$ cat src/rtl/vga_pkg.sv
// Shared VGA raster constants and the coordinate type used by sprite/bullet stages.
package vga_pkg;

  localparam int unsigned COORD_W = 10;
  typedef logic [COORD_W-1:0] coord_t;

  localparam int unsigned H_VISIBLE = 640;
  localparam int unsigned H_FRONT   = 16;
  localparam int unsigned H_SYNC    = 96;
  localparam int unsigned H_BACK    = 48;
  localparam int unsigned H_TOTAL   = H_VISIBLE + H_FRONT + H_SYNC + H_BACK;

  localparam int unsigned V_VISIBLE = 480;
  localparam int unsigned V_FRONT   = 10;
  localparam int unsigned V_SYNC    = 2;
  localparam int unsigned V_BACK    = 33;
  localparam int unsigned V_TOTAL   = V_VISIBLE + V_FRONT + V_SYNC + V_BACK;

endpackage

$ cat src/rtl/vga_axis_counter.sv
// One raster axis: wrapping counter plus registered sync/visible flags derived
// from the next count so they stay aligned with the count register.
module vga_axis_counter
  import vga_pkg::*;
#(
  parameter int unsigned TOTAL      = H_TOTAL,
  parameter int unsigned SYNC_START = H_VISIBLE + H_FRONT,
  parameter int unsigned SYNC_WIDTH = H_SYNC,
  parameter int unsigned VISIBLE    = H_VISIBLE
) (
  input  logic   clk,
  input  logic   reset,
  input  logic   advance,
  output coord_t count,
  output logic   sync_n,
  output logic   visible,
  output logic   wrap_c,
  output coord_t next_count_c
);

  localparam coord_t LAST    = COORD_W'(TOTAL - 1);
  localparam coord_t SYNC_LO = COORD_W'(SYNC_START);
  localparam coord_t SYNC_HI = COORD_W'(SYNC_START + SYNC_WIDTH);
  localparam coord_t VIS_LIM = COORD_W'(VISIBLE);

  function automatic logic in_sync(input coord_t c);
    return (c >= SYNC_LO) && (c < SYNC_HI);
  endfunction

  always_comb begin
    wrap_c       = (count == LAST);
    next_count_c = count;
    if (advance) begin
      next_count_c = wrap_c ? '0 : count + COORD_W'(1);
    end
  end

  // Flags are computed from the value the counter is about to take.
  always_ff @(posedge clk or posedge reset) begin
    if (reset) begin
      count   <= '0;
      sync_n  <= ~in_sync('0);
      visible <= (VIS_LIM != '0);
    end else begin
      count   <= next_count_c;
      sync_n  <= ~in_sync(next_count_c);
      visible <= (next_count_c < VIS_LIM);
    end
  end

endmodule

$ cat src/rtl/vga_timing_gen.sv
// 640x480@60 VGA raster timing: pixel coordinates, syncs, blank and frame/line pulses,
// all cycle-aligned with the coordinate registers.
module vga_timing_gen #(
  parameter int unsigned H_VISIBLE = vga_pkg::H_VISIBLE,
  parameter int unsigned H_FRONT   = vga_pkg::H_FRONT,
  parameter int unsigned H_SYNC    = vga_pkg::H_SYNC,
  parameter int unsigned H_BACK    = vga_pkg::H_BACK,
  parameter int unsigned V_VISIBLE = vga_pkg::V_VISIBLE,
  parameter int unsigned V_FRONT   = vga_pkg::V_FRONT,
  parameter int unsigned V_SYNC    = vga_pkg::V_SYNC,
  parameter int unsigned V_BACK    = vga_pkg::V_BACK
) (
  input  logic            vga_clk,
  input  logic            reset,
  output logic            hs,
  output logic            vs,
  output logic            blank,
  output vga_pkg::coord_t DrawX,
  output vga_pkg::coord_t DrawY,
  output logic            frame_start,
  output logic            line_end
);

  localparam int unsigned W       = vga_pkg::COORD_W;
  localparam int unsigned H_TOTAL = H_VISIBLE + H_FRONT + H_SYNC + H_BACK;
  localparam int unsigned V_TOTAL = V_VISIBLE + V_FRONT + V_SYNC + V_BACK;
  localparam vga_pkg::coord_t H_LAST = W'(H_TOTAL - 1);

  vga_pkg::coord_t h_next;
  vga_pkg::coord_t v_next;
  logic            h_wrap;
  logic            v_wrap_unused;
  logic            h_vis;
  logic            v_vis;

  vga_axis_counter #(
    .TOTAL     (H_TOTAL),
    .SYNC_START(H_VISIBLE + H_FRONT),
    .SYNC_WIDTH(H_SYNC),
    .VISIBLE   (H_VISIBLE)
  ) u_h (
    .clk         (vga_clk),
    .reset       (reset),
    .advance     (1'b1),
    .count       (DrawX),
    .sync_n      (hs),
    .visible     (h_vis),
    .wrap_c      (h_wrap),
    .next_count_c(h_next)
  );

  // Vertical axis steps once per line, on the horizontal wrap.
  vga_axis_counter #(
    .TOTAL     (V_TOTAL),
    .SYNC_START(V_VISIBLE + V_FRONT),
    .SYNC_WIDTH(V_SYNC),
    .VISIBLE   (V_VISIBLE)
  ) u_v (
    .clk         (vga_clk),
    .reset       (reset),
    .advance     (h_wrap),
    .count       (DrawY),
    .sync_n      (vs),
    .visible     (v_vis),
    .wrap_c      (v_wrap_unused),
    .next_count_c(v_next)
  );

  assign blank = h_vis & v_vis;

  always_ff @(posedge vga_clk or posedge reset) begin
    if (reset) begin
      frame_start <= 1'b1;
      line_end    <= 1'b0;
    end else begin
      frame_start <= (h_next == '0) && (v_next == '0);
      line_end    <= (h_next == H_LAST);
    end
  end

endmodule

$ cat config.mk
export PLATFORM = ihp-sg13g2
export DESIGN_NAME = vga_timing_gen
export DESIGN_NICKNAME = d
export VERILOG_FILES = /design/src/rtl/vga_pkg.sv /design/src/rtl/vga_axis_counter.sv /design/src/rtl/vga_timing_gen.sv
export SDC_FILE = /design/constraint.sdc
export NUM_CORES = 1
export LEC_CHECK = 0
export BUFFER_PORTS_ARGS = -buffer_cell sg13g2_buf_4
export CORE_MARGIN = 25
export CORE_UTILIZATION = 49
export CTS_CLUSTER_SIZE = 8
export DETAILED_ROUTE_END_ITERATION = 8
export PLACE_DENSITY_LB_ADDON = 0.25
export RECOVER_POWER = 25
export SLEW_MARGIN = 20
export SYNTH_ARGS = -nofsm -noshare
export SYNTH_HDL_FRONTEND = slang
export SYNTH_SLANG_ARGS = --single-unit
$ cat constraint.sdc
create_clock -name vga_clk -period 1.3 [get_ports vga_clk]
set_input_delay 0.13 -clock vga_clk [delete_from_list [all_inputs] [get_ports vga_clk]]
set_output_delay 0.13 -clock vga_clk [all_outputs]
set_load 0.05 [all_outputs]
$ cat ihp-sg13g2_excerpts/config.mk
# From ihp-sg13g2/config.mk (excerpt)
# A value set with ?= is a default, which the design's own settings replace.
export DONT_USE_CELLS += \
sg13g2_lgcp_1 \
sg13g2_sighold \
sg13g2_slgcp_1 \
sg13g2_dfrbp_2
export MIN_ROUTING_LAYER    ?= Metal2
export MAX_ROUTING_LAYER    ?= Metal5
$ cat ihp-sg13g2_excerpts/tech.lef
# From ihp-sg13g2/lef/sg13g2_tech.lef (excerpt)
LAYER Metal1
  TYPE ROUTING ;
  DIRECTION HORIZONTAL ;
  PITCH 0.42 ;
  WIDTH 0.16 ;
END Metal1
LAYER Metal2
  TYPE ROUTING ;
  DIRECTION VERTICAL ;
  PITCH 0.48 ;
  WIDTH 0.20 ;
END Metal2
LAYER Metal3
  TYPE ROUTING ;
  DIRECTION HORIZONTAL ;
  PITCH 0.42 ;
  WIDTH 0.20 ;
END Metal3
LAYER Metal4
  TYPE ROUTING ;
  DIRECTION VERTICAL ;
  PITCH 0.48 ;
  WIDTH 0.20 ;
END Metal4
LAYER Metal5
  TYPE ROUTING ;
  DIRECTION HORIZONTAL ;
  PITCH 0.42 ;
  WIDTH 0.20 ;
END Metal5
# From ihp-sg13g2/lef/sg13g2_stdcell.lef (excerpt)
SITE CoreSite
  CLASS CORE ;
  SIZE 0.48 BY 3.78 ;
END CoreSite
$ cat ihp-sg13g2_excerpts/setRC.tcl
# From ihp-sg13g2/setRC.tcl (excerpt)
# kohm/um and pF/um, for estimates until the routed wires are extracted.
set_layer_rc -layer Metal2 -resistance 2.53519E-03 -capacitance 1.69121E-04
set_layer_rc -layer Metal3 -resistance 1.54329E-03 -capacitance 1.82832E-04
set_layer_rc -layer Metal4 -resistance 6.31424E-04 -capacitance 1.66454E-04
set_layer_rc -layer Metal5 -resistance 6.84051E-04 -capacitance 8.57431E-05
set_wire_rc -signal -resistance 2.07259E-03 -capacitance 1.73072E-04
set_wire_rc -clock -resistance 2.48603E-03 -capacitance 1.44812E-04
$ cat ihp-sg13g2_excerpts/cells.lib
/* Parts of the Liberty data used for synthesis and timing (excerpt, values as in the source). It
   holds, for a selection of cell families, the type with the most total area after synthesis (run
   1). Some cells of the worst setup path after synthesis (run 1) are included. Some of that path's
   arcs have their delay table, with only the index points near the path's slews and loads. Further
   tables are examples, with their first few index points only. Everything else is left out. */
/* ihp-sg13g2/lib/sg13g2_stdcell_typ_1p20V_25C.lib */
library (sg13g2_stdcell_typ_1p20V_25C) {
  delay_model : table_lookup;
  capacitive_load_unit (1,pf);
  leakage_power_unit : "1pW";
  time_unit : "1ns";
  voltage_unit : "1V";
  input_threshold_pct_fall : 50;
  input_threshold_pct_rise : 50;
  nom_temperature : 25;
  nom_voltage : 1.2;
  output_threshold_pct_fall : 50;
  output_threshold_pct_rise : 50;
  slew_lower_threshold_pct_fall : 20;
  slew_lower_threshold_pct_rise : 20;
  slew_upper_threshold_pct_fall : 80;
  slew_upper_threshold_pct_rise : 80;
  operating_conditions (sg13g2_stdcell_typ_1p20V_25C) {
    process : 1;
    temperature : 25;
    voltage : 1.2;
  }
  lu_table_template (TIMING_DELAY_7x7ds1) {
    variable_1 : input_net_transition;
    variable_2 : total_output_net_capacitance;
  }
  power_lut_template (passive_POWER_7x1ds1) {
    variable_1 : input_transition_time;
  }
  cell (sg13g2_and4_1) {
    area : 14.5152;
    pin (X) {
      direction : "output";
      function : "(A*B*C*D)";
      timing () {
        related_pin : "C";
        timing_sense : positive_unate;
        timing_type : combinational;
        cell_rise (TIMING_DELAY_7x7ds1) {
          index_1 ("0.0186, 0.0966");
          index_2 ("0.001, 0.0234");
          values ( \
            "0.135677, 0.218892", \
            "0.163985, 0.247489" \
          );
        }
      }
    }
    pin (A) {
      direction : "input";
      capacitance : 0.00236977;
      rise_capacitance : 0.0023564;
      fall_capacitance : 0.00238314;
    }
    pin (B) {
      direction : "input";
      capacitance : 0.00249579;
      rise_capacitance : 0.00253026;
      fall_capacitance : 0.00246131;
    }
    pin (C) {
      direction : "input";
      capacitance : 0.00249119;
      rise_capacitance : 0.00253497;
      fall_capacitance : 0.00244741;
    }
    pin (D) {
      direction : "input";
      capacitance : 0.00249915;
      rise_capacitance : 0.00255237;
      fall_capacitance : 0.00244592;
    }
  }
  cell (sg13g2_buf_8) {
    area : 23.5872;
    pin (X) {
      direction : "output";
      function : "A";
      timing () {
        related_pin : "A";
        timing_sense : positive_unate;
        timing_type : combinational;
        cell_rise (TIMING_DELAY_7x7ds1) {
          index_1 ("0.0186, 0.0966");
          index_2 ("0.001, 0.1872");
          values ( \
            "0.0558704, 0.128711", \
            "0.0936785, 0.167695" \
          );
        }
      }
    }
    pin (A) {
      direction : "input";
      capacitance : 0.00856578;
      rise_capacitance : 0.00870885;
      fall_capacitance : 0.00842272;
    }
  }
  cell (sg13g2_dfrbpq_1) {
    area : 48.9888;
    cell_leakage_power : 510.516;
    pin (Q) {
      direction : "output";
      function : "IQ";
      timing () {
        related_pin : "CLK";
        timing_sense : non_unate;
        timing_type : rising_edge;
        cell_rise (TIMING_DELAY_7x7ds1) {
          index_1 ("0.0186, 0.0966");
          index_2 ("0.039, 0.0648, 0.108");
          values ( \
            "0.264872, 0.336742, 0.456284", \
            "0.303134, 0.374646, 0.494267" \
          );
        }
      }
    }
    pin (CLK) {
      direction : "input";
      capacitance : 0.00276968;
      rise_capacitance : 0.00296935;
      fall_capacitance : 0.00253673;
      internal_power () {
        rise_power (passive_POWER_7x1ds1) {
          index_1 ("0.0186, 0.0966, 0.174");
          values ( \
            "0.0110468, 0.0106605, 0.0106869" \
          );
        }
      }
    }
    pin (D) {
      direction : "input";
      capacitance : 0.00141962;
      rise_capacitance : 0.00140953;
      fall_capacitance : 0.00142972;
    }
    pin (RESET_B) {
      direction : "input";
      capacitance : 0.00508666;
      rise_capacitance : 0.00509659;
      fall_capacitance : 0.00507838;
    }
    ff (IQ,IQN) {
      clear : "RESET_B'";
      clocked_on : "CLK";
      next_state : "D";
    }
  }
  cell (sg13g2_nand2_1) {
    area : 7.2576;
    cell_leakage_power : 81.2456;
    pin (Y) {
      direction : "output";
      function : "!(A*B)";
    }
    pin (A) {
      direction : "input";
      capacitance : 0.00288593;
      rise_capacitance : 0.00292764;
      fall_capacitance : 0.00284422;
    }
    pin (B) {
      direction : "input";
      capacitance : 0.00297812;
      rise_capacitance : 0.00309603;
      fall_capacitance : 0.0028602;
    }
  }
  cell (sg13g2_nand4_1) {
    area : 10.8864;
    pin (Y) {
      direction : "output";
      function : "!(A*B*C*D)";
      timing () {
        related_pin : "D";
        timing_sense : negative_unate;
        timing_type : combinational;
        cell_fall (TIMING_DELAY_7x7ds1) {
          index_1 ("0.0186, 0.0966");
          index_2 ("0.001, 0.0234");
          values ( \
            "0.0829563, 0.26089", \
            "0.108794, 0.289985" \
          );
        }
      }
    }
    pin (A) {
      direction : "input";
      capacitance : 0.00287103;
      rise_capacitance : 0.00290247;
      fall_capacitance : 0.00283958;
    }
    pin (B) {
      direction : "input";
      capacitance : 0.00301034;
      rise_capacitance : 0.00310698;
      fall_capacitance : 0.00291369;
    }
    pin (C) {
      direction : "input";
      capacitance : 0.00302907;
      rise_capacitance : 0.00313842;
      fall_capacitance : 0.00291972;
    }
    pin (D) {
      direction : "input";
      capacitance : 0.00299934;
      rise_capacitance : 0.00312127;
      fall_capacitance : 0.00287742;
    }
  }
  cell (sg13g2_xnor2_1) {
    area : 14.5152;
    cell_leakage_power : 194.767;
    pin (Y) {
      direction : "output";
      function : "!(A^B)";
    }
    pin (A) {
      direction : "input";
      capacitance : 0.00562179;
      rise_capacitance : 0.00565498;
      fall_capacitance : 0.0055886;
    }
    pin (B) {
      direction : "input";
      capacitance : 0.00508831;
      rise_capacitance : 0.00510961;
      fall_capacitance : 0.00506701;
    }
  }
}
## After elaboration in Yosys (flattened, before gate mapping)

Cells that the tools add are included.

| storage, ports and cells | value |
|---|---|
| input port bits | 2 |
| ROM bits | 0 |
| latch bits | 0 |
| RAM bits | 0 |
| flip-flop bits (word level) | 26 |
| logic and storage cells | 30 |
| memories | 0 |
| output and inout port bits | 25 |

| cells by class | value |
|---|---|
| shift-type cells | 0 |
| divide/modulo/power cells | 0 |
| $add $sub $neg | 2 |
| multiply operators | 0 |
| $lt $le $gt $ge | 6 |
| bitwise gates (word level) | 3 |
| mux-type cells | 3 |
| reductions and logical operators | 5 |
| equal/unequal tests | 3 |

Operators with widths:

| operator | count |
|---|---|
| $eq A10 B10 Y1 const B | 3 |
| $mux W10 | 3 |
| $add A10 B1 Y10 const B | 2 |
| $logic_not A10 Y1 | 2 |
| $lt A10 B10 Y1 const B | 2 |
| $lt A10 B9 Y1 const B | 2 |
| $ge A10 B10 Y1 const B | 1 |
| $ge A10 B9 Y1 const B | 1 |
| $logic_and A1 B1 Y1 | 3 |
| $not A1 Y1 | 2 |
| $and A1 B1 Y1 | 1 |

## Logic depth before layout (Yosys ltp)

Gate-level depths: netlist (run 1).

| logic depth | value |
|---|---|
| depth after elaboration | 6 |
| mapped depth | 8 |
| depth with buffers taken out | 7 |

## By module

A second synthesis (run 1) with hierarchy kept.

| unflattened totals | value |
|---|---|
| cell total of the unflattened synthesis | 127 |
| area total of the unflattened synthesis | 2349.6 µm² |

By module, submodules not included:

| module | instances | cells each | seq. area each (µm²) | area an instance (µm²) |
|---|---|---|---|---|
| vga_axis_counter at u_v | 1 | 57 | 587.9 | 1072.3 |
| vga_axis_counter at u_h | 1 | 54 | 587.9 | 1014.2 |
| vga_timing_gen | 1 | 16 | 98.0 | 263.1 |

## Worst setup path before layout (run 1)

No wires, ideal clock.

| timing | value |
|---|---|
| kind | reg2reg |
| start | reg u_h.count[0] |
| end | reg frame_start |
| stages on the path, launching flop included | 9 |
| path slack | -0.099 ns |
| clock period less this slack | 1.399 ns |
| library setup time | 0.132 ns |
| arrival | 1.267 ns |
| data required time | 1.168 ns |
| cell sequence | dfrbpq_1 and3_1 buf_8 and2_2 and4_1 or3_2 inv_4 nor4_2 nand4_1 |

| on the way | value |
|---|---|
| cells in the longest elaborated chain, start to end | 4 |

Ends and longest elaborated chain:

| element | RTL line | RTL |
|---|---|---|
| start, declared | vga_axis_counter.sv:14 | `output coord_t count,` |
| start signal, assigned | vga_axis_counter.sv:45 | `count <= next_count_c;` |
| $add A10 B1 Y10 or $eq A10 B10 Y1 (tied branches) | vga_axis_counter.sv:34, vga_axis_counter.sv:31 |  |
| $mux W10 * | vga_axis_counter.sv:34 | `next_count_c = wrap_c ? '0 : count + COORD_W'(1);` |
| via h_next[8] | vga_timing_gen.sv:29 | `vga_pkg::coord_t h_next;` |
| $logic_not A10 Y1 * | vga_timing_gen.sv:76 | `frame_start <= (h_next == '0) && (v_next == '0);` |
| $logic_and A1 B1 Y1 * | vga_timing_gen.sv:76 |  |
| end signal, assigned | vga_timing_gen.sv:76 |  |
| end, declared | vga_timing_gen.sv:20 | `output logic frame_start,` |

Mark *: on every way through the listed nets, which the timed path passes. The rest lies on a longest branch.

## Worst setup path in the final report (run 1)

| timing | value |
|---|---|
| start | reg u_h.count[2] |
| end | reg frame_start |

Same word-level chain as after synthesis.

## The excerpt's cells in the synthesized netlist (run 1)

Cells by type:

| cell type | count | total area (µm²) |
|---|---|---|
| dfrbpq_1 | 26 | 1273.7 |
| xnor2_1 | 9 | 130.6 |
| nand2_1 | 14 | 101.6 |
| nand4_1 | 5 | 54.4 |
| buf_8 | 2 | 47.2 |
| and4_1 | 2 | 29.0 |
| other types (25) | 79 | 776.5 |
| all cells | 137 | 2413.1 |

## Slew, load and delay along the worst setup path after synthesis (run 1)

No wires, ideal clock.

| start of the path | value |
|---|---|
| kind | reg2reg |
| clock arrival at the launching flip-flop | 0.0000 ns |

Arc by arc:

| cell type | timing arc | edges | input slew (ns) | output load (pF) | arc delay (ns) |
|---|---|---|---|---|---|
| dfrbpq_1 | CLK->Q | rise->rise | 0.0000 | 0.0699 | 0.3417 |
| and3_1 | C->X | rise->rise | 0.2893 | 0.0087 | 0.2037 |
| buf_8 | A->X | rise->rise | 0.0600 | 0.0261 | 0.0858 |
| and2_2 | A->X | rise->rise | 0.0283 | 0.0145 | 0.1096 |
| and4_1 | C->X | rise->rise | 0.0479 | 0.0026 | 0.1522 |
| or3_2 | A->X | rise->rise | 0.0451 | 0.0173 | 0.1157 |
| inv_4 | A->Y | rise->fall | 0.0503 | 0.0072 | 0.0272 |
| nor4_2 | B->Y | fall->rise | 0.0172 | 0.0031 | 0.1187 |
| nand4_1 | D->Y | rise->fall | 0.0955 | 0.0014 | 0.1119 |

| at the end point | value |
|---|---|
| arrival | 1.2665 ns |
| data required time | 1.1675 ns |
| path slack | -0.0990 ns |

==> results of run 1 <==
## worst register-to-register path, stage delays in order (launching register included)
cell      delay, ns
dfrbpq_2       0.20
and3_2         0.18
buf_2          0.10
nand4_1        0.09
a21oi_1        0.11
or3_2          0.14
inv_4          0.03
nor4_2         0.13
nand4_1        0.13
## metrics by stage
step                power (uW)  cells  instance area [um^2]  setup TNS [ns]  util [%]
detailed placement        1090    178                  2880               0      60.8
CTS                       1410    186                  2970               0      62.7
global placement          1090    178                  2880               0      60.8
finish                    1400    197                  3070               0      64.9
global route              1440    197                  3070         -0.0527      64.9
floorplan                 1090    137                  2420               0         -
## cell type report
cell class	count	area (um^2)	share of cell area (%)
multi-input combinational	97	1050	34.0
clock inverter	2	10.9	0.354
inverter	12	70.8	2.30
clock buffer	6	79.8	2.60
sequential	26	1280	41.8
timing repair buffer	54	582	19.0
## cells in the final DEF, fill, tap and decap left out, drive strengths merged
master,instances
inv,14
nand3b,1
a21o,3
nand2b,3
nand4,5
mux2,1
nor4,6
xor2,4
and3,3
nand3,9
xnor2,9
a22oi,1
o21ai,8
nor2,9
or3,1
dfrbpq,26
nor3,5
buf,59
nor2b,1
and4,2
a21oi,5
dlygate4sd2,1
or4,1
and2,5
nand2,15
## registers in the layout, summed over array words and instances, names as in the netlist
register     cells
line_end         1
u_v.sync_n       1
u_v.count       10
u_h.count       10
u_v.visible      1
u_h.sync_n       1
u_h.visible      1
frame_start      1
## power by group through the flow
| stage | sequential, uW | clock [uW] | combinational [uW] |
|---|---|---|---|
| after CTS | 1060 | 338 | 14.1 |
| final | 1060 | 325 | 13.3 |
| after floorplan | 1080 | 0 | 7.51 |
| after global placement | 1080 | 0 | 13.5 |
| after global routing | 1060 | 369 | 15.0 |
| after detailed placement | 1080 | 0 | 14.1 |
## logic make-up (layout without fill, tap and decap cells)
group | Yosys count | in the layout
compound gates | 17 | 17
xor+xnor | 13 | 13
buf+inv | 14 | 74
flops | 26 | 26
mux | 1 | 1
simple gates | 66 | 66
## final timing paths
kind | start | end | cells past startpoint
hold reg to reg | u_h.count[3] | u_h.count[3] | 1
setup / recovery | u_h.count[2] | frame_start | 8
hold / removal | u_h.count[3] | u_h.count[3] | 1
setup reg to reg | u_h.count[2] | frame_start | 8
min in group asynchronous | reset | u_v.count[7] | 2
max in group asynchronous | reset | u_h.sync_n | 3
## repair_timing
item / 4_1_cts / 5_1_grt
endpoints found under the setup margin: 0 / 5
gates resized for setup: 0 / 5
setup buffers: 0 / 11
hold buffers: 0 / 0
## per-layer routing
| layer | GRT usage, % | vias to the layer above | share of wire (%) |
|---|---|---|---|
| Metal4 | 0 | 0 | 4.6 |
| Metal5 | 0 | - | 0 |
| Metal1 | - | 611 | - |
| Metal2 | 12.6 | 514 | 54 |
| Metal3 | 6.79 | 43 | 42 |
==> results.py, run 1 <==
metrics = {
    "die": {
        "tap_cells": 0,
        "start_util_pct": 51.0,
        "io_pins": 27,
        "core_area_um2": 4740,
        "die_h_um": 120,
        "rows": 18,
        "die-area_um2": 14400,
        "die_w_um": 120,
    },
    "cts": {
        "cts_max_level": 2,
        "cts_tree": "built",
        "clkTransAtPathRegs_ns": 0.05,
        "clk_path_buf_depth": 2,
        "cts-buffers-inserted": 5,
        "clock_sinks": 26,
        "clkLatencyLatePin_ns": 0.20,
        "clock-root-buffer": "buf_4",
    },
    "global_routing": {
        "grt_max_degree": 9,
        "grt.overflow.total": 0,
        "grt_pass1_wl_um": 7260,
        "antenna_found_initial": 0,
        "first_global_vias": 1160,
        "track_usage_pct": 4.67,
    },
    "pwr": {
        "p_sw_uw": 180,
        "sw_frac_of_total_pct": 12.9,
        "intPower_uw": 1220,
        "seqPwrFrac_pct": 75.9,
        "powerDensity_nw_per_um2": 456,
        "leakage_uw": 0.122,
        "peakVddDrop_mv": 3.55,
        "power.share.clock_pct": 23.2,
        "combinationalPowerShare_pct": 0.9,
    },
    "timing": {
        "drv_fanout": 0,
        "hold_ws_ns": 0.306,
        "max-slew-margin-rel_pct": 91.0,
        "finalCriticalPeriod_ns": 1.23,
        "setup_viol": 0,
        "finalHoldViolations": 0,
        "skew_ns": 0.00546,
        "rsz0062_at_grt": "true",
        "finalWorstSetupSlack_ns": 0.0709,
        "tightest_slew_ns": 0.226,
        "fin_crit_sh_pct": 94.5,
        "report.final.slew_viol_count": 0,
        "fmax_mhz": 814,
    },
    "synthesis": {
        "ys_ff_latch": 26,
        "synth_nets": 139,
        "syn_area_per_cell_um2": 17.6,
        "synth-xor-area-share_pct": 7.82,
        "yosysWarningCount": 1,
        "synth_common_cells": "dfrbpq_1, nand2_1, inv_1",
        "synth_area_leaders": "dfrbpq_1, xnor2_1, nand2_1, nand3_1, o21ai_1",
        "synth_area_um2": 2410,
        "yosys.area_share.simple_pct": 26.8,
        "yosysTopAreaCell": "dfrbpq_1",
        "synth.most_common_cell": "dfrbpq_1",
        "synth_compound_area_share_pct": 6.99,
        "synthCells": 137,
        "synth_top_cell_area_share_pct": 52.8,
        "synth-main-ff-cell": "dfrbpq_1",
        "synth_comb_area_leader": "simple AND/OR/NAND/NOR gates",
        "synth_seq_area_share_pct": 52.8,
        "synthMuxAreaShare_pct": 0.752,
        "synth_cell_types": 31,
    },
    "cells_and_area": {
        "synthToLayoutAreaGrowth_pct": 27.3,
        "nets": 198,
        "drive_gt1_share_pct": 25.4,
        "nFillCells": 250,
        "antenna_cells": 0,
    },
    "place": {
        "io_buffers": 26,
        "dp_hpwl_um": 3560,
        "gp_congestion": 0.510,
        "dp_slack_ns": 0.0156,
    },
    "critical_path": {
        "critPathMaxStageDelay_ns": 0.20,
        "critPathArrivalTime_ns": 1.30,
        "crit_required_ns": 1.37,
        "path_cells": "and3_2 > buf_2 > nand4_1 > a21oi_1 > or3_2 > inv_4 > nor4_2 > nand4_1",
        "slowest_stage": "dfrbpq_2",
        "cp-start-kind": "register",
        "path_common_cell": "nand4_1",
        "regToRegSetupSlack_ns": 0.07,
        "worst-setup-path-type": "register to register",
        "path_buf_inv": 2,
        "crit_path_max_fanout": 6,
        "worstSetupEndpointType": "register",
        "cp_top_family": "simple AND/OR/NAND/NOR gates",
    },
    "detailed_routing": {
        "drt_iter0_markers": 117,
        "drt_wl_total_um": 4540,
        "routedWlPerCell_um": 23.1,
        "wl_metal2_um": 2440,
        "viasPerCell": 5.93,
        "ant_nets": 0,
        "drcViolationCount": 0,
        "num_vias": 1168,
        "metal3_length_um": 1890,
        "first_pass_iters": 4,
        "wl_metal4_um": 207,
    },
    "status": {
        "outcome": "finished clean",
    },
    "min_path": {
        "hp-class": "register to register",
    },
    "run": {
        "maxCapViolations": 0,
    },
}
(Power assumes the default switching activity.)
==> run 2: changes to the inputs <==
ABC_AREA = 1   (was not set)
CORE_UTILIZATION = 50   (was 49)
==> results.py, run 2 <==
metrics = {
    "cells_and_area": {
        "nFillCells": 219,
        "synthToLayoutAreaGrowth_pct": 36.3,
        "nets": 258,
        "layout_common_cells": "buf_1, nand2_1, buf_4",
        "final_common_cell": "buf_1",
        "final_util_pct": 71.4,
        "drive_gt1_share_pct": 31.1,
        "finalInstanceArea_um2": 3380,
        "antenna_cells": 0,
        "reg_top3": "u_h.count (10), u_v.count (10)",
    },
    "timing": {
        "tightest_slew_ns": 0.221,
        "rsz0062_at_grt": "true",
        "finalHoldViolations": 0,
        "hold_ws_ns": 0.307,
        "setup_viol": 3,
        "drv_fanout": 0,
        "max-slew-margin-rel_pct": 91.2,
        "fin_crit_sh_pct": 106,
        "finalCriticalPeriod_ns": 1.37,
        "finalWorstSetupSlack_ns": -0.0741,
        "fmax_mhz": 728,
        "report.final.slew_viol_count": 0,
        "skew_ns": 0.00933,
    },
    "detailed_routing": {
        "routedWlPerCell_um": 20.8,
        "drcViolationCount": 0,
        "drt_wl_total_um": 5350,
        "drt_iter0_markers": 122,
        "first_pass_iters": 4,
        "ant_nets": 0,
        "viasPerCell": 5.41,
        "num_vias": 1391,
    },
    "die": {
        "die_h_um": 120,
        "core_area_um2": 4740,
        "tap_cells": 0,
        "die-area_um2": 14500,
        "rows": 18,
        "io_pins": 27,
        "start_util_pct": 52.4,
        "die_w_um": 120,
    },
    "min_path": {
        "min_delay_path_depth": 2,
        "min_from": "u_h.count[3]",
        "hp-class": "register to register",
        "holdPathEnd": "u_h.count[3]",
    },
    "cts": {
        "cts_max_level": 2,
        "cts-buffers-inserted": 5,
        "cts_tree": "built",
        "clkLatencyLatePin_ns": 0.19,
        "clk_path_buf_depth": 2,
        "clkTransAtPathRegs_ns": 0.04,
        "cts-hold-fix-buffers": 0,
        "clock_sinks": 26,
        "clock-root-buffer": "buf_4",
    },
    "pwr": {
        "peakVddDrop_mv": 6.20,
        "leakage_uw": 0.108,
        "powerDensity_nw_per_um2": 414,
    },
    "critical_path": {
        "crit_required_ns": 1.37,
        "reg2reg_from": "u_h.count[2]",
        "regToRegSetupSlack_ns": -0.07,
        "path_cells": "nand3_1 > nor2_2 > buf_2 > buf_2 > nand4_1 > buf_1 > inv_1 > nand2_1 > nand3_1 > nand3_1 > nor3_2 > nand3_1",
        "path_common_cell": "nand3_1",
        "worstSetupEndpointType": "register",
        "r2r_cells": 12,
        "cp_top_family": "simple AND/OR/NAND/NOR gates",
        "r2r_end": "frame_start",
        "cp-start-kind": "register",
        "critPathMaxStageDelay_ns": 0.20,
        "slowest_stage": "dfrbpq_2",
        "crit_path_max_fanout": 4,
        "critPathArrivalTime_ns": 1.44,
        "path_buf_inv": 4,
        "worst-setup-path-type": "register to register",
    },
    "place": {
        "io_buffers": 26,
        "dp_hpwl_um": 3830,
        "gp_congestion": 0.503,
        "postPlaceCellArea_um2": 2990,
    },
    "synthesis": {
        "synthCells": 176,
        "synth_nets": 178,
        "synth-main-ff-cell": "dfrbpq_1",
        "synth_area_um2": 2480,
        "synth.most_common_cell": "nand2_1",
        "synth_top_cell_area_share_pct": 51.3,
        "synth_area_leaders": "dfrbpq_1, nand2_1, nand3_1, nor2_1, inv_1",
        "synth_seq_area_share_pct": 51.3,
        "synth_cell_types": 21,
        "ys_ff_latch": 26,
        "yosysWarningCount": 1,
        "syn_area_per_cell_um2": 14.1,
        "yosysTopAreaCell": "dfrbpq_1",
        "synth_common_cells": "nand2_1, inv_1, dfrbpq_1",
    },
    "global_routing": {
        "grt_pass1_wl_um": 8300,
        "first_global_vias": 1348,
        "grt.overflow.total": 0,
        "antenna_found_initial": 0,
        "grt_max_degree": 9,
        "track_usage_pct": 5.17,
    },
    "status": {
        "outcome": "complete, but fails checks",
        "violations": "setup timing",
    },
    "run": {
        "maxCapViolations": 0,
    },
}
## run 2: cell types whose count changed after synthesis, moves of 3 or more
cell     before  now
a21oi_1       5    1
and2_1        4    1
and3_1        3    0
inv_1        11   31
nand2_1      14   39
nand2_2       1    7
nand3_1       9   24
nor2_1        7   24
nor3_1        4    1
nor4_1        5    0
o21ai_1       8    0
xnor2_1       9    1
xor2_1        4    1
## run 2: power breakdown
group	switching (uW)	internal (uW)
logic	10.4	2.62
registers	0	1060
clock network	168	155
## run 2: logic make-up after synthesis
group / after synthesis / share of synthesized area [%]
AOI/OAI and AO/OA: 2 / 0.950
and+or+nand+nor: 114 / 39.5
DFF: 26 / 51.3
buffers and inverters: 32 / 7.09
xor gates and xnor gates: 2 / 1.17
## run 2: metal layers
metal / track usage [%] / up-vias / wire [um] / part of all wire (%)
Metal1: - / 731 / - / -
Metal2: 13.6 / 613 / 2830 / 53
Metal3: 7.77 / 47 / 2270 / 42
Metal4: 0 / 0 / 254 / 4.7
Metal5: 0 / - / 0 / 0
## run 2: timing repair
action                     in CTS  in global routing
resized for setup               7                 16
setup endpoints to repair       2                  9
pin swaps                      15                  9
setup buffers                  23                  8
## run 2: cell type report
cell class / instances / area, um^2 / area share, %
repair buffers: 73 / 728 / 21.5
clock inverters: 2 / 10.9 / 0.322
clock buffers: 6 / 79.8 / 2.36
multi-input cells: 118 / 1090 / 32.1
flip-flops and latches: 26 / 1290 / 38.3
inverters: 32 / 183 / 5.42
## run 2: worst max path at each step
stage	from	endpoint	slack (ns)	depth (start not counted)
after global routing	u_h.count[2]	frame_start	-0.18	12
final	u_h.count[2]	frame_start	-0.07	12
after global placement	u_h.count[2]	frame_start	-0.03	9
after CTS	u_h.count[3]	frame_start	-0.02	12
after detailed placement	u_h.count[2]	frame_start	-0.04	9
after floorplan	u_h.count[6]	frame_start	0.004	9
## run 2: per-stage QoR
stage	std cells	worst slack [ns]	total power, uW	TNS (ns)
global placement	218	-0.0286	1090	-0.0286
finish	257	-0.0741	1400	-0.149
global route	257	-0.181	1440	-0.692
CTS	249	-0.0207	1410	-0.0360
floorplan	176	0.00435	1090	0
detailed placement	218	-0.0407	1090	-0.0634
## run 2: tightest hold or removal path, cell delays in order (launching register included)
cell and delay (ns):
dfrbpq_2 0.20, a21oi_1 0.05, nor2_1 0.03
